File: src/rtl/mc_ctrl_pkg.sv
// Shared constants for the multi-cycle controller: state encoding, opcode/funct
// values, ALU operation codes and the instruction classifier used by the FSM.
package mc_ctrl_pkg;

  typedef enum logic [2:0] {
    S_FETCH  = 3'd0,
    S_DECODE = 3'd1,
    S_EXE    = 3'd2,
    S_MEM    = 3'd3,
    S_WB     = 3'd4
  } state_t;

  localparam logic [5:0] OP_RTYPE = 6'h00;
  localparam logic [5:0] OP_J     = 6'h02;
  localparam logic [5:0] OP_BEQ   = 6'h04;
  localparam logic [5:0] OP_ADDI  = 6'h08;
  localparam logic [5:0] OP_ADDIU = 6'h09;
  localparam logic [5:0] OP_ORI   = 6'h0D;
  localparam logic [5:0] OP_LW    = 6'h23;
  localparam logic [5:0] OP_SW    = 6'h2B;

  localparam logic [5:0] FN_ADD  = 6'h20;
  localparam logic [5:0] FN_ADDU = 6'h21;
  localparam logic [5:0] FN_SUB  = 6'h22;
  localparam logic [5:0] FN_SUBU = 6'h23;
  localparam logic [5:0] FN_AND  = 6'h24;
  localparam logic [5:0] FN_OR   = 6'h25;
  localparam logic [5:0] FN_SLT  = 6'h2A;

  // Shared with the ALU; the numeric values are part of the datapath contract.
  typedef enum logic [2:0] {
    ALU_OP_ADD  = 3'd0,
    ALU_OP_SUB  = 3'd1,
    ALU_OP_AND  = 3'd2,
    ALU_OP_OR   = 3'd3,
    ALU_OP_LESS = 3'd4,
    ALU_OP_B    = 3'd5
  } alu_op_t;

  typedef enum logic [3:0] {
    C_RTYPE,
    C_ADDI,
    C_ADDIU,
    C_ORI,
    C_LW,
    C_SW,
    C_BEQ,
    C_J,
    C_ILLEGAL
  } iclass_t;

  typedef struct packed {
    logic       pc_write;
    logic       pc_write_cond;
    logic       iord;
    logic       mem_read;
    logic       mem_write;
    logic       ir_write;
    logic       reg_dst;
    logic       mem_to_reg;
    logic       reg_write;
    logic       alu_src_a;
    logic [1:0] alu_src_b;
    logic       ext_op;
    logic [1:0] pc_source;
    logic       instr_done;
    logic       illegal_op;
  } ctl_t;

  function automatic iclass_t classify(input logic [5:0] op, input logic [5:0] funct);
    iclass_t c;
    c = C_ILLEGAL;
    case (op)
      OP_RTYPE: begin
        case (funct)
          FN_ADD, FN_ADDU, FN_SUB, FN_SUBU, FN_AND, FN_OR, FN_SLT: c = C_RTYPE;
          default: c = C_ILLEGAL;
        endcase
      end
      OP_J:     c = C_J;
      OP_BEQ:   c = C_BEQ;
      OP_ADDI:  c = C_ADDI;
      OP_ADDIU: c = C_ADDIU;
      OP_ORI:   c = C_ORI;
      OP_LW:    c = C_LW;
      OP_SW:    c = C_SW;
      default:  c = C_ILLEGAL;
    endcase
    return c;
  endfunction

  // Only the trapping arithmetic forms may suppress write-back.
  function automatic logic ovf_checked(input logic [5:0] op, input logic [5:0] funct);
    return ((op == OP_RTYPE) && ((funct == FN_ADD) || (funct == FN_SUB))) || (op == OP_ADDI);
  endfunction

endpackage

File: src/rtl/mc_ctrl_if.sv
// Controller <-> datapath bundle: instruction fields and status in, control strobes out.
// Memory handshake: mem_read/mem_write form a request held stable until the cycle
// mem_ready=1, which completes the access; mem_ready with no request is ignored.
interface mc_ctrl_if;
  logic [5:0] op;
  logic [5:0] funct;
  logic       overflow;
  logic       mem_ready;

  logic       pc_write;
  logic       pc_write_cond;
  logic       iord;
  logic       mem_read;
  logic       mem_write;
  logic       ir_write;
  logic       reg_dst;
  logic       mem_to_reg;
  logic       reg_write;
  logic       alu_src_a;
  logic [1:0] alu_src_b;
  logic       ext_op;
  logic [1:0] pc_source;
  logic [2:0] alu_op;
  logic       instr_done;
  logic       illegal_op;

  modport master (
    input  op, funct, overflow, mem_ready,
    output pc_write, pc_write_cond, iord, mem_read, mem_write, ir_write,
           reg_dst, mem_to_reg, reg_write, alu_src_a, alu_src_b, ext_op,
           pc_source, alu_op, instr_done, illegal_op
  );

  modport slave (
    output op, funct, overflow, mem_ready,
    input  pc_write, pc_write_cond, iord, mem_read, mem_write, ir_write,
           reg_dst, mem_to_reg, reg_write, alu_src_a, alu_src_b, ext_op,
           pc_source, alu_op, instr_done, illegal_op
  );
endinterface

File: src/rtl/mc_ctrl_alu_op_dec.sv
// ALU operation decoder: FETCH and DECODE always add (PC+4, branch target);
// EXE selects the instruction's own operation.
module alu_op_dec
  import mc_ctrl_pkg::*;
(
  input  state_t     state,
  input  logic [5:0] op,
  input  logic [5:0] funct,
  output logic [2:0] alu_op
);

  alu_op_t sel;

  always_comb begin
    sel = ALU_OP_ADD;
    if (state == S_EXE) begin
      case (classify(op, funct))
        C_RTYPE: begin
          case (funct)
            FN_SUB, FN_SUBU: sel = ALU_OP_SUB;
            FN_AND:          sel = ALU_OP_AND;
            FN_OR:           sel = ALU_OP_OR;
            FN_SLT:          sel = ALU_OP_LESS;
            default:         sel = ALU_OP_ADD;
          endcase
        end
        C_ORI:   sel = ALU_OP_OR;
        C_BEQ:   sel = ALU_OP_SUB;
        default: sel = ALU_OP_ADD;
      endcase
    end
  end

  assign alu_op = sel;

endmodule

File: src/rtl/mc_ctrl.sv
// Multi-cycle control FSM: FETCH/DECODE/EXE/MEM/WB sequencing around a shared ALU
// and unified memory, with memory wait states and overflow-suppressed write-back.
module mc_ctrl
  import mc_ctrl_pkg::*;
#(
  parameter state_t RESET_STATE = S_FETCH
) (
  input  logic              clk,
  input  logic              rst,
  mc_ctrl_if.master         bus,
  output state_t            dbg_state
);

  state_t     state_q;
  state_t     state_d;
  logic       ovf_q;
  logic       ovf_d;
  iclass_t    cls;
  ctl_t       ctl;
  logic [2:0] alu_op_w;

  assign cls = classify(bus.op, bus.funct);

  always_ff @(posedge clk or negedge rst) begin
    if (!rst) begin
      state_q <= RESET_STATE;
      ovf_q   <= 1'b0;
    end else begin
      state_q <= state_d;
      ovf_q   <= ovf_d;
    end
  end

  // Overflow is latched once per instruction, at the end of EXE.
  always_comb begin
    ovf_d = ovf_q;
    if (state_q == S_EXE) begin
      ovf_d = ovf_checked(bus.op, bus.funct) & bus.overflow;
    end
  end

  always_comb begin
    ctl     = '0;
    state_d = state_q;
    case (state_q)
      S_FETCH: begin
        ctl.mem_read  = 1'b1;
        ctl.alu_src_b = 2'd1;
        ctl.ir_write  = bus.mem_ready;
        ctl.pc_write  = bus.mem_ready;
        if (bus.mem_ready) state_d = S_DECODE;
      end
      S_DECODE: begin
        ctl.alu_src_b = 2'd3;
        ctl.ext_op    = 1'b1;
        case (cls)
          C_J: begin
            ctl.pc_write   = 1'b1;
            ctl.pc_source  = 2'd2;
            ctl.instr_done = 1'b1;
            state_d        = S_FETCH;
          end
          C_ILLEGAL: begin
            ctl.illegal_op = 1'b1;
            ctl.instr_done = 1'b1;
            state_d        = S_FETCH;
          end
          default: state_d = S_EXE;
        endcase
      end
      S_EXE: begin
        ctl.alu_src_a = 1'b1;
        case (cls)
          C_RTYPE: begin
            ctl.alu_src_b = 2'd0;
            state_d       = S_WB;
          end
          C_ADDI, C_ADDIU: begin
            ctl.alu_src_b = 2'd2;
            ctl.ext_op    = 1'b1;
            state_d       = S_WB;
          end
          C_ORI: begin
            ctl.alu_src_b = 2'd2;
            state_d       = S_WB;
          end
          C_LW, C_SW: begin
            ctl.alu_src_b = 2'd2;
            ctl.ext_op    = 1'b1;
            state_d       = S_MEM;
          end
          C_BEQ: begin
            ctl.alu_src_b     = 2'd0;
            ctl.pc_write_cond = 1'b1;
            ctl.pc_source     = 2'd1;
            ctl.instr_done    = 1'b1;
            state_d           = S_FETCH;
          end
          default: state_d = S_FETCH;
        endcase
      end
      S_MEM: begin
        ctl.iord      = 1'b1;
        ctl.mem_read  = (cls == C_LW);
        ctl.mem_write = (cls == C_SW);
        if (bus.mem_ready) begin
          if (cls == C_LW) begin
            state_d = S_WB;
          end else begin
            ctl.instr_done = (cls == C_SW);
            state_d        = S_FETCH;
          end
        end else if ((cls != C_LW) && (cls != C_SW)) begin
          state_d = S_FETCH;
        end
      end
      S_WB: begin
        ctl.reg_write  = ~ovf_q;
        ctl.instr_done = 1'b1;
        ctl.reg_dst    = (cls == C_RTYPE);
        ctl.mem_to_reg = (cls == C_LW);
        state_d        = S_FETCH;
      end
      default: state_d = S_FETCH;
    endcase
  end

  alu_op_dec u_alu_op_dec (
    .state  (state_q),
    .op     (bus.op),
    .funct  (bus.funct),
    .alu_op (alu_op_w)
  );

  assign bus.pc_write      = ctl.pc_write;
  assign bus.pc_write_cond = ctl.pc_write_cond;
  assign bus.iord          = ctl.iord;
  assign bus.mem_read      = ctl.mem_read;
  assign bus.mem_write     = ctl.mem_write;
  assign bus.ir_write      = ctl.ir_write;
  assign bus.reg_dst       = ctl.reg_dst;
  assign bus.mem_to_reg    = ctl.mem_to_reg;
  assign bus.reg_write     = ctl.reg_write;
  assign bus.alu_src_a     = ctl.alu_src_a;
  assign bus.alu_src_b     = ctl.alu_src_b;
  assign bus.ext_op        = ctl.ext_op;
  assign bus.pc_source     = ctl.pc_source;
  assign bus.alu_op        = alu_op_w;
  assign bus.instr_done    = ctl.instr_done;
  assign bus.illegal_op    = ctl.illegal_op;
  assign dbg_state         = state_q;

endmodule

File: src/flat_wrapper.sv
// flat-port wrapper written by rule: the top's interface ports become plain ports
module mc_ctrl_flat import mc_ctrl_pkg::*;
#(
  parameter state_t RESET_STATE = S_FETCH
)
  (clk, rst, dbg_state, bus_op, bus_funct, bus_overflow, bus_mem_ready, bus_pc_write, bus_pc_write_cond, bus_iord, bus_mem_read, bus_mem_write, bus_ir_write, bus_reg_dst, bus_mem_to_reg, bus_reg_write, bus_alu_src_a, bus_alu_src_b, bus_ext_op, bus_pc_source, bus_alu_op, bus_instr_done, bus_illegal_op);
  mc_ctrl_if bus_i ();
  input  logic clk;
  input  logic rst;
  output state_t dbg_state;
  input wire logic [$bits(bus_i.op)-1:0] bus_op;
  input wire logic [$bits(bus_i.funct)-1:0] bus_funct;
  input wire logic [$bits(bus_i.overflow)-1:0] bus_overflow;
  input wire logic [$bits(bus_i.mem_ready)-1:0] bus_mem_ready;
  output wire logic [$bits(bus_i.pc_write)-1:0] bus_pc_write;
  output wire logic [$bits(bus_i.pc_write_cond)-1:0] bus_pc_write_cond;
  output wire logic [$bits(bus_i.iord)-1:0] bus_iord;
  output wire logic [$bits(bus_i.mem_read)-1:0] bus_mem_read;
  output wire logic [$bits(bus_i.mem_write)-1:0] bus_mem_write;
  output wire logic [$bits(bus_i.ir_write)-1:0] bus_ir_write;
  output wire logic [$bits(bus_i.reg_dst)-1:0] bus_reg_dst;
  output wire logic [$bits(bus_i.mem_to_reg)-1:0] bus_mem_to_reg;
  output wire logic [$bits(bus_i.reg_write)-1:0] bus_reg_write;
  output wire logic [$bits(bus_i.alu_src_a)-1:0] bus_alu_src_a;
  output wire logic [$bits(bus_i.alu_src_b)-1:0] bus_alu_src_b;
  output wire logic [$bits(bus_i.ext_op)-1:0] bus_ext_op;
  output wire logic [$bits(bus_i.pc_source)-1:0] bus_pc_source;
  output wire logic [$bits(bus_i.alu_op)-1:0] bus_alu_op;
  output wire logic [$bits(bus_i.instr_done)-1:0] bus_instr_done;
  output wire logic [$bits(bus_i.illegal_op)-1:0] bus_illegal_op;
  assign bus_i.op = bus_op;
  assign bus_i.funct = bus_funct;
  assign bus_i.overflow = bus_overflow;
  assign bus_i.mem_ready = bus_mem_ready;
  assign bus_pc_write = bus_i.pc_write;
  assign bus_pc_write_cond = bus_i.pc_write_cond;
  assign bus_iord = bus_i.iord;
  assign bus_mem_read = bus_i.mem_read;
  assign bus_mem_write = bus_i.mem_write;
  assign bus_ir_write = bus_i.ir_write;
  assign bus_reg_dst = bus_i.reg_dst;
  assign bus_mem_to_reg = bus_i.mem_to_reg;
  assign bus_reg_write = bus_i.reg_write;
  assign bus_alu_src_a = bus_i.alu_src_a;
  assign bus_alu_src_b = bus_i.alu_src_b;
  assign bus_ext_op = bus_i.ext_op;
  assign bus_pc_source = bus_i.pc_source;
  assign bus_alu_op = bus_i.alu_op;
  assign bus_instr_done = bus_i.instr_done;
  assign bus_illegal_op = bus_i.illegal_op;
  mc_ctrl #(.RESET_STATE(RESET_STATE)) u_core (.clk(clk), .rst(rst), .bus(bus_i), .dbg_state(dbg_state));
endmodule
File: config.mk
export PLATFORM = ihp-sg13g2
export DESIGN_NAME = mc_ctrl_flat
export DESIGN_NICKNAME = d
export VERILOG_FILES = /design/src/rtl/mc_ctrl_pkg.sv /design/src/rtl/mc_ctrl_if.sv /design/src/rtl/mc_ctrl_alu_op_dec.sv /design/src/rtl/mc_ctrl.sv /design/src/flat_wrapper.sv
export SDC_FILE = /design/constraint.sdc
export NUM_CORES = 1
export LEC_CHECK = 0
export BUFFER_PORTS_ARGS = -buffer_cell sg13g2_buf_2
export CAP_MARGIN = 20
export CELL_PAD_IN_SITES_DETAIL_PLACEMENT = 0
export CELL_PAD_IN_SITES_GLOBAL_PLACEMENT = 1
export CORE_AREA = 35 35 99 102
export DETAILED_ROUTE_END_ITERATION = 10
export DIE_AREA = 0 0 134 137
export GPL_TIMING_DRIVEN = 0
export PLACE_DENSITY = 0.71
export SYNTH_ARGS = -nofsm -noshare
export SYNTH_HDL_FRONTEND = slang
export SYNTH_SLANG_ARGS = --single-unit
File: constraint.sdc
create_clock -name clk -period 0.9 [get_ports clk]
set_input_delay 0.18 -clock clk [delete_from_list [all_inputs] [get_ports clk]]
set_output_delay 0.18 -clock clk [all_outputs]
set_load 0.02 [all_outputs]
==> results of run 1 <==
[registers in the layout, summed over array words and instances (netlist names)]
signal	count
u_core.dbg_state	3
u_core.ovf_q	1
[what timing repair did]
action / in CTS / in global routing
gates resized for setup: 47 / 28
setup endpoints to repair: 22 / 23
pin swaps: 20 / 21
setup buffers: 29 / 27
[power by group]
group          internal (uW)  switching (uW)
clock network           77.5            49.2
registers                250            5.07
logic                    238             157
total                    566             211
[layout make-up]
class / count / area [sq um] / area share
inverters: 7 / 45.4 / 0.0174
flip-flops and latches: 4 / 201 / 0.0772
multi-input cells: 87 / 934 / 0.358
clock buffers: 4 / 34.5 / 0.0132
repair buffers: 89 / 1290 / 0.495
plain buffers: 3 / 99.8 / 0.0383
[logic make-up (layout without fill, tap and decap cells)]
kind of cell / count (synthesis) / after routing
AOI/OAI and AO/OA: 24 / 24
xor gates and xnor gates: 1 / 1
buffers and inverters: 11 / 103
DFF: 4 / 4
and+or+nand+nor: 62 / 62
[per-layer routing]
layer / vias up / track usage
Metal5: - / 0
Metal4: 0 / 0
Metal3: 14 / 0.0499
Metal2: 530 / 0.0900
Metal1: 542 / -
[through the flow]
step	power [uW]	setup TNS (ns)	std cells
finish	778	-5.30	194
global route	813	-6.67	194
CTS	728	-5.35	174
detailed placement	486	-7.09	144
global placement	479	-4.88	140
floorplan	386	-1.37	102
[worst max-delay path, cell delays in order, from the launching register on]
cell	delay (ns)
dfrbpq_2	0.20
buf_8	0.09
nand2b_2	0.13
buf_2	0.10
nor2b_2	0.08
buf_1	0.09
nand3_1	0.07
nor2_1	0.07
buf_2	0.11
[cell usage in the layout (no fill, tap or decap), types with 3 or more instances in the layout]
| master | synthesis | layout |
|---|---|---|
| nand2_1 | 7 | 5 |
| buf_16 | 0 | 9 |
| nand3_1 | 8 | 8 |
| nand3b_1 | 5 | 5 |
| or2_1 | 3 | 3 |
| buf_1 | 1 | 33 |
| nor2_2 | 0 | 4 |
| nand2b_1 | 7 | 6 |
| nor2_1 | 12 | 8 |
| a21o_1 | 4 | 4 |
| nor2b_2 | 1 | 3 |
| buf_2 | 1 | 31 |
| a21oi_1 | 5 | 5 |
| buf_8 | 0 | 18 |
| buf_4 | 2 | 5 |
| inv_1 | 7 | 3 |
| nor4_2 | 1 | 3 |
| inv_2 | 0 | 4 |
| dfrbpq_2 | 0 | 3 |
| nor3_2 | 0 | 5 |
| o21ai_1 | 12 | 12 |
[worst min path at each step]
| stage | endpoint | depth (start not counted) | startpoint |
|---|---|---|---|
| after floorplan | u_core.dbg_state[0]$_DFFE_PN0P_ | 0 | rst |
| after global placement | u_core.ovf_q$_DFFE_PN0P_ | 1 | u_core.ovf_q$_DFFE_PN0P_ |
| after detailed placement | u_core.ovf_q$_DFFE_PN0P_ | 1 | u_core.ovf_q$_DFFE_PN0P_ |
| after CTS | u_core.dbg_state[0]$_DFFE_PN0P_ | 1 | rst |
| after global routing | u_core.dbg_state[0]$_DFFE_PN0P_ | 1 | rst |
| final | u_core.dbg_state[0]$_DFFE_PN0P_ | 1 | rst |
==> flow_summary.json, run 1 <==
{
  "power.ir.vdd_worst_mv": 1.04,
  "via_count": 1086,
  "cts.clk_slew.worst_paths_ns": 0.03,
  "die_width_microns": 134,
  "post_synth_xor_area_fraction": 0.0130,
  "worst-slew-pin-transition_ns": 0.172,
  "cts_made_buffers": 3,
  "synth_top_cell_by_area": "dfrbpq_1",
  "critical_path_required_ns": 0.72,
  "final_layout_size_suffix_gt1_frac": 0.479,
  "route.detailed.drc": 0,
  "wl_metal3_mm": 2.13,
  "rsz0062_at_grt": "true",
  "synthTopCellsByCount": "12 x nor2_1, 12 x o21ai_1, 8 x nand3_1",
  "leakagePower_uw": 0.108,
  "cts_buffer_depth": 2,
  "min_period_over_period": 1.39,
  "clk_tree_root_cell": "buf_2",
  "layout_min_cycle_time_ns": 1.25,
  "dp_slack_ns": -0.536,
  "critPathArrivalTime_ns": 1.07,
  "violations": "negative setup slack",
  "global_route.usage.total": 0.0341,
  "worstReg2RegEnd": "u_core.dbg_state[1]$_DFFE_PN0P_",
  "place.gp.congestion": 0.533,
  "netlist.area_leader.share": 0.175,
  "syn2layout_area_growth_pct": 133,
  "dr.first_iter.drc_count": 37,
  "final_cell_area_sq_um": 2610,
  "finalNetCount": 211,
  "synth_comb_area_leader": "simple AND/OR/NAND/NOR gates",
  "gr-total-overflow": 0,
  "tap-cell-count": 0,
  "startpoint_of_the_worst_setup_timing_path": "u_core.dbg_state[0]$_DFFE_PN0P_",
  "placeableCoreArea_sq_um": 3860,
  "ctsHtreeMaxLevel": 1,
  "fanout_violations": 0,
  "synth_simple_gate_area_frac": 0.518,
  "max_freq_mhz": 798,
  "post_drt_via_cell_ratio": 5.60,
  "row_count": 16,
  "synthesis.area_per_instance_sq_um": 11.0,
  "muxShareOfSynthArea": 0,
  "route.metal4.wl_microns": 37,
  "filler_cell_count": 204,
  "drv_cap": 0,
  "post_drt_wl_per_cell_microns": 27.2,
  "synth_ff_type": "dfrbpq_1",
  "floorplan.initialDensity": 0.289,
  "fin_skew_ns": 0.00232,
  "cts.hold.buffers_added": 0,
  "die_area_sq_um": 18400,
  "detail_route.wirelength_mm": 5.28,
  "critical_path.endpoint": "bus_alu_op[2]",
  "clock_sink_count": 4,
  "drt.antenna.violating_nets": 0,
  "detail_route.first_pass.iterations": 4,
  "synthesis.instances": 102,
  "kind_of_critical_path": "flop to output port",
  "max_slew_margin": 0.931,
  "cts_tree": "done",
  "antennaDiodeCount": 0,
  "wirelength_metal2_mm": 3.12,
  "worst_setup_slack_for_register_to_register_paths_ns": -0.08,
  "ys_seq_area_frac": 0.175,
  "first_pass_grt_wire_length_mm": 6.92,
  "post_synth_main_area_contributors": "dfrbpq_1 18%, o21ai_1 9.7%, nor2_1 7.8%",
  "synth_compound_area_frac": 0.219,
  "layout_setup_ws_ns": -0.353,
  "timing.final.max_slew_violations": 0,
  "critical_path.startpoint_type": "flop",
  "route.top_layer_used": "Metal4",
  "grt_antenna_before_repair": 0,
  "status": "complete, but fails checks",
  "floorplan.io_pins": 39,
  "detailed_place.area_sq_um": 1600,
  "hold_class": "input port to asynchronous set/reset pin",
  "net_count_after_synthesis": 118,
  "syn_area_sq_um": 1120,
  "critical_path.max_fanout": 7,
  "placement.io_buffers": 38,
  "dieHeight_microns": 137,
  "ys_warn_count": 1,
  "r2r_cell_count": 8,
  "insertion_delay_ns": 0.14,
  "timing.hold.ws_ns": 0.245,
  "synth_cell_type_count": 27,
  "setup_violations": 22,
  "ys_ff_latch": 4,
  "crit_path_end_kind": "output port",
  "hpwlAfterDp_mm": 3.57,
  "grt_start_max_net_pins": 9,
  "worst_r2r_startpoint": "u_core.dbg_state[1]$_DFFE_PN0P_",
  "vias_in_the_first_global_route": 950,
  "finalHoldViolCount": 0,
  "cellPowerDensity_nw_per_um2": 298,
  "final_core_utilization": 0.675
}
Note: power is estimated with default switching activity, not from simulation.
==> run 2: changes to the inputs <==
Settings changed: CORE_AREA 35 35 99 102 to 20 20 84 87, DIE_AREA 0 0 134 137 to 0 0 104 107, PLACE_DENSITY 0.71 to 0.7, SYNTH_HIERARCHICAL set to 1.
==> flow_summary.json, run 2 <==
{
  "clk_tree_root_cell": "buf_2",
  "drv_cap": 0,
  "route.detailed.drc": 0,
  "clock_sink_count": 4,
  "fin_skew_ns": 0.000880,
  "wl_metal3_mm": 1.99,
  "timing.hold.ws_ns": 0.235,
  "detail_route.wirelength_mm": 4.45,
  "timing.final.max_slew_violations": 0,
  "slowest_delay_ns": 0.24,
  "synthesis.area_per_instance_sq_um": 10.8,
  "floorplan.initialDensity": 0.265,
  "status": "complete, but fails checks",
  "power_frac_clock": 0.150,
  "crit_path_end_kind": "output port",
  "netlist.area_leader.share": 0.180,
  "worst-slew-pin-transition_ns": 0.162,
  "min_period_over_period": 1.39,
  "die_area_sq_um": 11100,
  "worst_r2r_startpoint": "u_core/dbg_state[2]$_DFFE_PN0P_",
  "power.share.sequential": 0.391,
  "first_pass_grt_wire_length_mm": 6.71,
  "kind_of_critical_path": "input port to output port",
  "most-common-layout-cells": "39 x buf_2, 27 x buf_1, 15 x buf_8",
  "synth_cell_type_count": 26,
  "stdcell_count": 188,
  "fanout_violations": 0,
  "post_drt_wl_per_cell_microns": 23.7,
  "row_count": 17,
  "synth_ff_type": "dfrbpq_1",
  "critPathSlowestCell": "or4_1",
  "hold_class": "input port to asynchronous set/reset pin",
  "use_metal3": 0.0885,
  "power.ir.vdd_worst_mv": 1.26,
  "filler_cell_count": 255,
  "via_count": 1040,
  "final-seq-area_sq_um": 201,
  "gr-usage-metal2": 0.138,
  "internal_power_uw": 515,
  "power.net_switching_uw": 199,
  "die_width_microns": 104,
  "tap-cell-count": 0,
  "route.metal4.wl_microns": 105,
  "insertion_delay_ns": 0.14,
  "worstReg2RegEnd": "u_core/dbg_state[1]$_DFFE_PN0P_",
  "critical_path.startpoint_type": "input port",
  "floorplan.io_pins": 39,
  "max_freq_mhz": 801,
  "dr.first_iter.drc_count": 46,
  "syn2layout_area_growth_pct": 122,
  "finalNetCount": 206,
  "cts_buffer_depth": 2,
  "switching_share": 0.279,
  "placement.io_buffers": 38,
  "violations": "negative setup slack",
  "ys_seq_area_frac": 0.180,
  "post_synth_main_area_contributors": "dfrbpq_1 18%, nor2_1 11%, nand2b_1 7.5%",
  "tns_ns": -4.76,
  "layout_setup_ws_ns": -0.349,
  "placeableCoreArea_sq_um": 4100,
  "cts_made_buffers": 3,
  "layout_commonest_cell": "buf_2",
  "place.gp.congestion": 0.533,
  "net_count_after_synthesis": 117,
  "multiInputGateArea_sq_um": 942,
  "ys_ff_latch": 4,
  "synthesis.instances": 101,
  "fraction_of_power_consumed_by_combinational_cells": 0.459,
  "synth_most_common_cell": "nor2_1",
  "synth_top_cell_by_area": "dfrbpq_1",
  "vias_in_the_first_global_route": 1079,
  "drt.antenna.violating_nets": 0,
  "cts.hold.buffers_added": 0,
  "leakagePower_uw": 0.126,
  "setup_violations": 23,
  "largest_register_ff_count": 3,
  "ctsHtreeMaxLevel": 1,
  "grt_start_max_net_pins": 9,
  "gr-total-overflow": 0,
  "detail_route.first_pass.iterations": 4,
  "r2r_cell_count": 6,
  "grtUsagemetal4": 0.00322,
  "antennaDiodeCount": 0,
  "cts_tree": "done",
  "cts.clk_slew.worst_paths_ns": 0.03,
  "critical_path.max_fanout": 3,
  "layout_min_cycle_time_ns": 1.25,
  "dieHeight_microns": 107,
  "critPathArrivalTime_ns": 1.07,
  "ys_warn_count": 5,
  "max_slew_margin": 0.935,
  "critical_path_required_ns": 0.72,
  "globalRoute.busiestLayer": "Metal2",
  "syn_area_sq_um": 1090,
  "synthTopCellsByCount": "17 x nor2_1, 9 x nand2b_1, 8 x nand2_1, 8 x o21ai_1",
  "cellPowerDensity_nw_per_um2": 296,
  "wirelength_metal2_mm": 2.36,
  "finalHoldViolCount": 0,
  "path_cells": "buf_16, buf_16, or4_1, nor3_2, a221oi_1, buf_2, o21ai_1, buf_2",
  "post_drt_via_cell_ratio": 5.53,
  "hpwlAfterDp_mm": 3.12,
  "global_route.usage.total": 0.0555,
  "grt_antenna_before_repair": 0,
  "placed_cells": 144,
  "rsz0062_at_grt": "true",
  "worst_setup_slack_for_register_to_register_paths_ns": -0.03,
  "final_layout_size_suffix_gt1_frac": 0.484
}
-- run 2: timing repair --
item,in CTS,in global routing
endpoints found under the setup margin,24,24
gates resized for setup,52,19
setup buffers,38,11
pin swaps,28,18
-- run 2: logic make-up after synthesis --
family / Yosys count / synth area share
and+or+nand+nor: 64 / 0.540
xor gates and xnor gates: 1 / 0.0133
AOI/OAI and AO/OA: 23 / 0.218
buffers and inverters: 9 / 0.0483
DFF: 4 / 0.180
-- run 2: worst max-delay path by stage --
stage / cells past startpoint / from / slack (ns) / end
after floorplan: 5 / u_core/dbg_state[2]$_DFFE_PN0P_ / -0.24 / bus_instr_done
after global placement: 7 / bus_op[1] / -0.38 / bus_instr_done
after detailed placement: 7 / bus_op[0] / -0.50 / bus_instr_done
after CTS: 7 / u_core/dbg_state[2]$_DFFE_PN0P_ / -0.33 / bus_instr_done
after global routing: 8 / bus_op[3] / -0.40 / bus_instr_done
final: 8 / bus_op[3] / -0.35 / bus_instr_done
-- run 2: area by class of cell --
type,instances,share of cell area
Multi-Input combinational cell,88,0.390
Buffer,2,0.00676
Timing Repair Buffer,84,0.493
Sequential cell,4,0.0833
Inverter,7,0.0158
Clock buffer,3,0.0113
-- run 2: power groups by stage --
stage          clock network, uW  registers (uW)  logic, uW
3_5_place_dp                   0             278        204
3_3_place_gp                   0             279        195
4_1_cts                      108             278        310
5_1_grt                      123             283        351
2_1_floorplan                  0             279        103
6_report                     107             279        328
-- run 2: stage by stage --
stage,area [sq um],util,setup slack [ns],total power [uW]
final,2420,0.589,-0.349,715
after global routing,2420,0.589,-0.396,757
after CTS,2300,0.561,-0.326,696
after detailed placement,1500,0.365,-0.502,483
after global placement,1460,0.356,-0.385,474
after floorplan,1120,-,-0.236,382
-- run 2: critical path: cells and delay by family --
kind,cells,cell delay [ns]
buffers and inverters,4,0.36
AOI/OAI and AO/OA,2,0.18
and+or+nand+nor,2,0.36
-- run 2: routing by layer --
layer | part of all wire | vias up
Metal1 | - | 538
Metal2 | 0.53 | 476
Metal3 | 0.45 | 26
Metal4 | 0.024 | 0
Metal5 | 0 | -
==> run 3: changes to the inputs <==
Settings changed: CAP_MARGIN 20 to unset, CELL_PAD_IN_SITES_GLOBAL_PLACEMENT 1 to 2, CORE_AREA 20 20 84 87 to 20 20 93 96, DIE_AREA 0 0 104 107 to 0 0 113 116.
==> flow_summary.json, run 3 (synthesis gave the netlist of run 2 again) <==
{
  "detailed_place.area_sq_um": 1500,
  "timing.final.max_slew_violations": 0,
  "clock_sink_count": 4,
  "most-common-layout-cells": "37 x buf_2, 29 x buf_1, 14 x nor2_1",
  "floorplan.io_pins": 39,
  "placement.io_buffers": 38,
  "setup_violations": 23,
  "critPathSlowestCell": "nor4_2",
  "drv_cap": 0,
  "max_slew_margin": 0.928,
  "drt.antenna.violating_nets": 0,
  "grt_start_max_net_pins": 9,
  "crit_path_end_kind": "output port",
  "max_freq_mhz": 810,
  "die_width_microns": 113,
  "violations": "negative setup slack",
  "ctsHtreeMaxLevel": 1,
  "detail_route.first_pass.iterations": 4,
  "insertion_delay_ns": 0.15,
  "die_area_sq_um": 13100,
  "layout_min_cycle_time_ns": 1.23,
  "post_drt_via_cell_ratio": 5.65,
  "dr.first_iter.drc_count": 77,
  "dieHeight_microns": 116,
  "row_count": 19,
  "dp_slack_ns": -0.525,
  "fanout_violations": 0,
  "stdcell_count": 189,
  "cts.hold.buffers_added": 0,
  "hpwlAfterDp_mm": 3.28,
  "grt_antenna_before_repair": 0,
  "worst-slew-pin-transition_ns": 0.179,
  "cts_made_buffers": 3,
  "layout_commonest_cell": "buf_2",
  "kind_of_critical_path": "input port to output port",
  "placed_cells": 144,
  "largest_register_ff_count": 3,
  "place.gp.congestion": 0.537,
  "critPathArrivalTime_ns": 1.05,
  "hold_class": "input port to flop",
  "cts_tree": "done",
  "post_drt_wl_per_cell_microns": 25.3,
  "finalNetCount": 207,
  "critical_path_required_ns": 0.72,
  "critical_path.startpoint_type": "input port",
  "slowest_delay_ns": 0.15,
  "finalHoldViolCount": 0,
  "clk_tree_root_cell": "buf_4",
  "timing.hold.ws_ns": 0.205,
  "path_common_cell": "buf_16",
  "tap-cell-count": 0,
  "critical_path.max_fanout": 4,
  "global_route.usage.total": 0.0484,
  "placeableCoreArea_sq_um": 5210,
  "leakagePower_uw": 0.197,
  "fin_skew_ns": 0.00107,
  "cts.clk_slew.worst_paths_ns": 0.03,
  "layout_setup_ws_ns": -0.334,
  "cellPowerDensity_nw_per_um2": 316,
  "antennaDiodeCount": 0,
  "status": "complete, but fails checks",
  "syn2layout_area_growth_pct": 121,
  "tns_ns": -4.87,
  "first_pass_grt_wire_length_mm": 7.10,
  "min_period_over_period": 1.37,
  "power.ir.vdd_worst_mv": 3.14,
  "floorplan.initialDensity": 0.209,
  "final_cell_area_sq_um": 2410,
  "vias_in_the_first_global_route": 1072,
  "rsz0062_at_grt": "true",
  "gr-total-overflow": 0,
  "route.detailed.drc": 0,
  "detail_route.wirelength_mm": 4.79,
  "path_cells": "buf_16, buf_16, buf_1, buf_8, or2_1, nor4_2, a22oi_1, nor2_1, buf_2",
  "via_count": 1068,
  "cts_buffer_depth": 2,
  "final_layout_size_suffix_gt1_frac": 0.471
}
## run 3: final timing paths
check,start,to,slack (ns),cells after the start
hold reg to reg,u_core/ovf_q$_DFFE_PN0P_,u_core/ovf_q$_DFFE_PN0P_,0.30,2
setup / recovery,bus_op[3],bus_alu_op[0],-0.33,9
min in group asynchronous,rst,u_core/dbg_state[2]$_DFFE_PN0P_,0.22,1
hold / removal,bus_overflow,u_core/ovf_q$_DFFE_PN0P_,0.20,3
max in group asynchronous,rst,u_core/dbg_state[0]$_DFFE_PN0P_,0.66,1
setup reg to reg,u_core/dbg_state[2]$_DFFE_PN0P_,u_core/ovf_q$_DFFE_PN0P_,-0.08,7
## run 3: timing repair
item                       in CTS  in global routing
gates resized for setup        46                 20
setup buffers                  41                 14
setup endpoints to repair      24                 24
pin swaps                      19                 23
## run 3: power by group
| group | switching [uW] | internal, uW |
|---|---|---|
| sequential | 10.8 | 269 |
| clock | 43.7 | 121 |
| combinational | 147 | 171 |
| total | 202 | 560 |
## run 3: worst max-delay path: cells and delay by family
| kind | cells | cell delay (ns) |
|---|---|---|
| compound gates | 1 | 0.11 |
| buf+inv | 5 | 0.40 |
| simple gates | 3 | 0.37 |
## run 3: metal layers
layer	global-route usage	share of wire	routed length (microns)
Metal5	0	0	0
Metal2	0.119	0.50	2380
Metal3	0.0769	0.45	2160
Metal4	0.00178	0.052	249
## run 3: metrics by stage
| stage | util | power (uW) |
|---|---|---|
| after global routing | 0.463 | 797 |
| after floorplan | - | 382 |
| after detailed placement | 0.288 | 486 |
| after global placement | 0.281 | 478 |
| after CTS | 0.428 | 732 |
| final | 0.463 | 762 |
## run 3: final cells by class
class	count	area [sq um]
buffer	2	16.3
inverter	7	39.9
multi-input combinational	88	940
timing repair buffer	85	1170
fill	335	2800
sequential	4	201
clock buffer	3	43.5
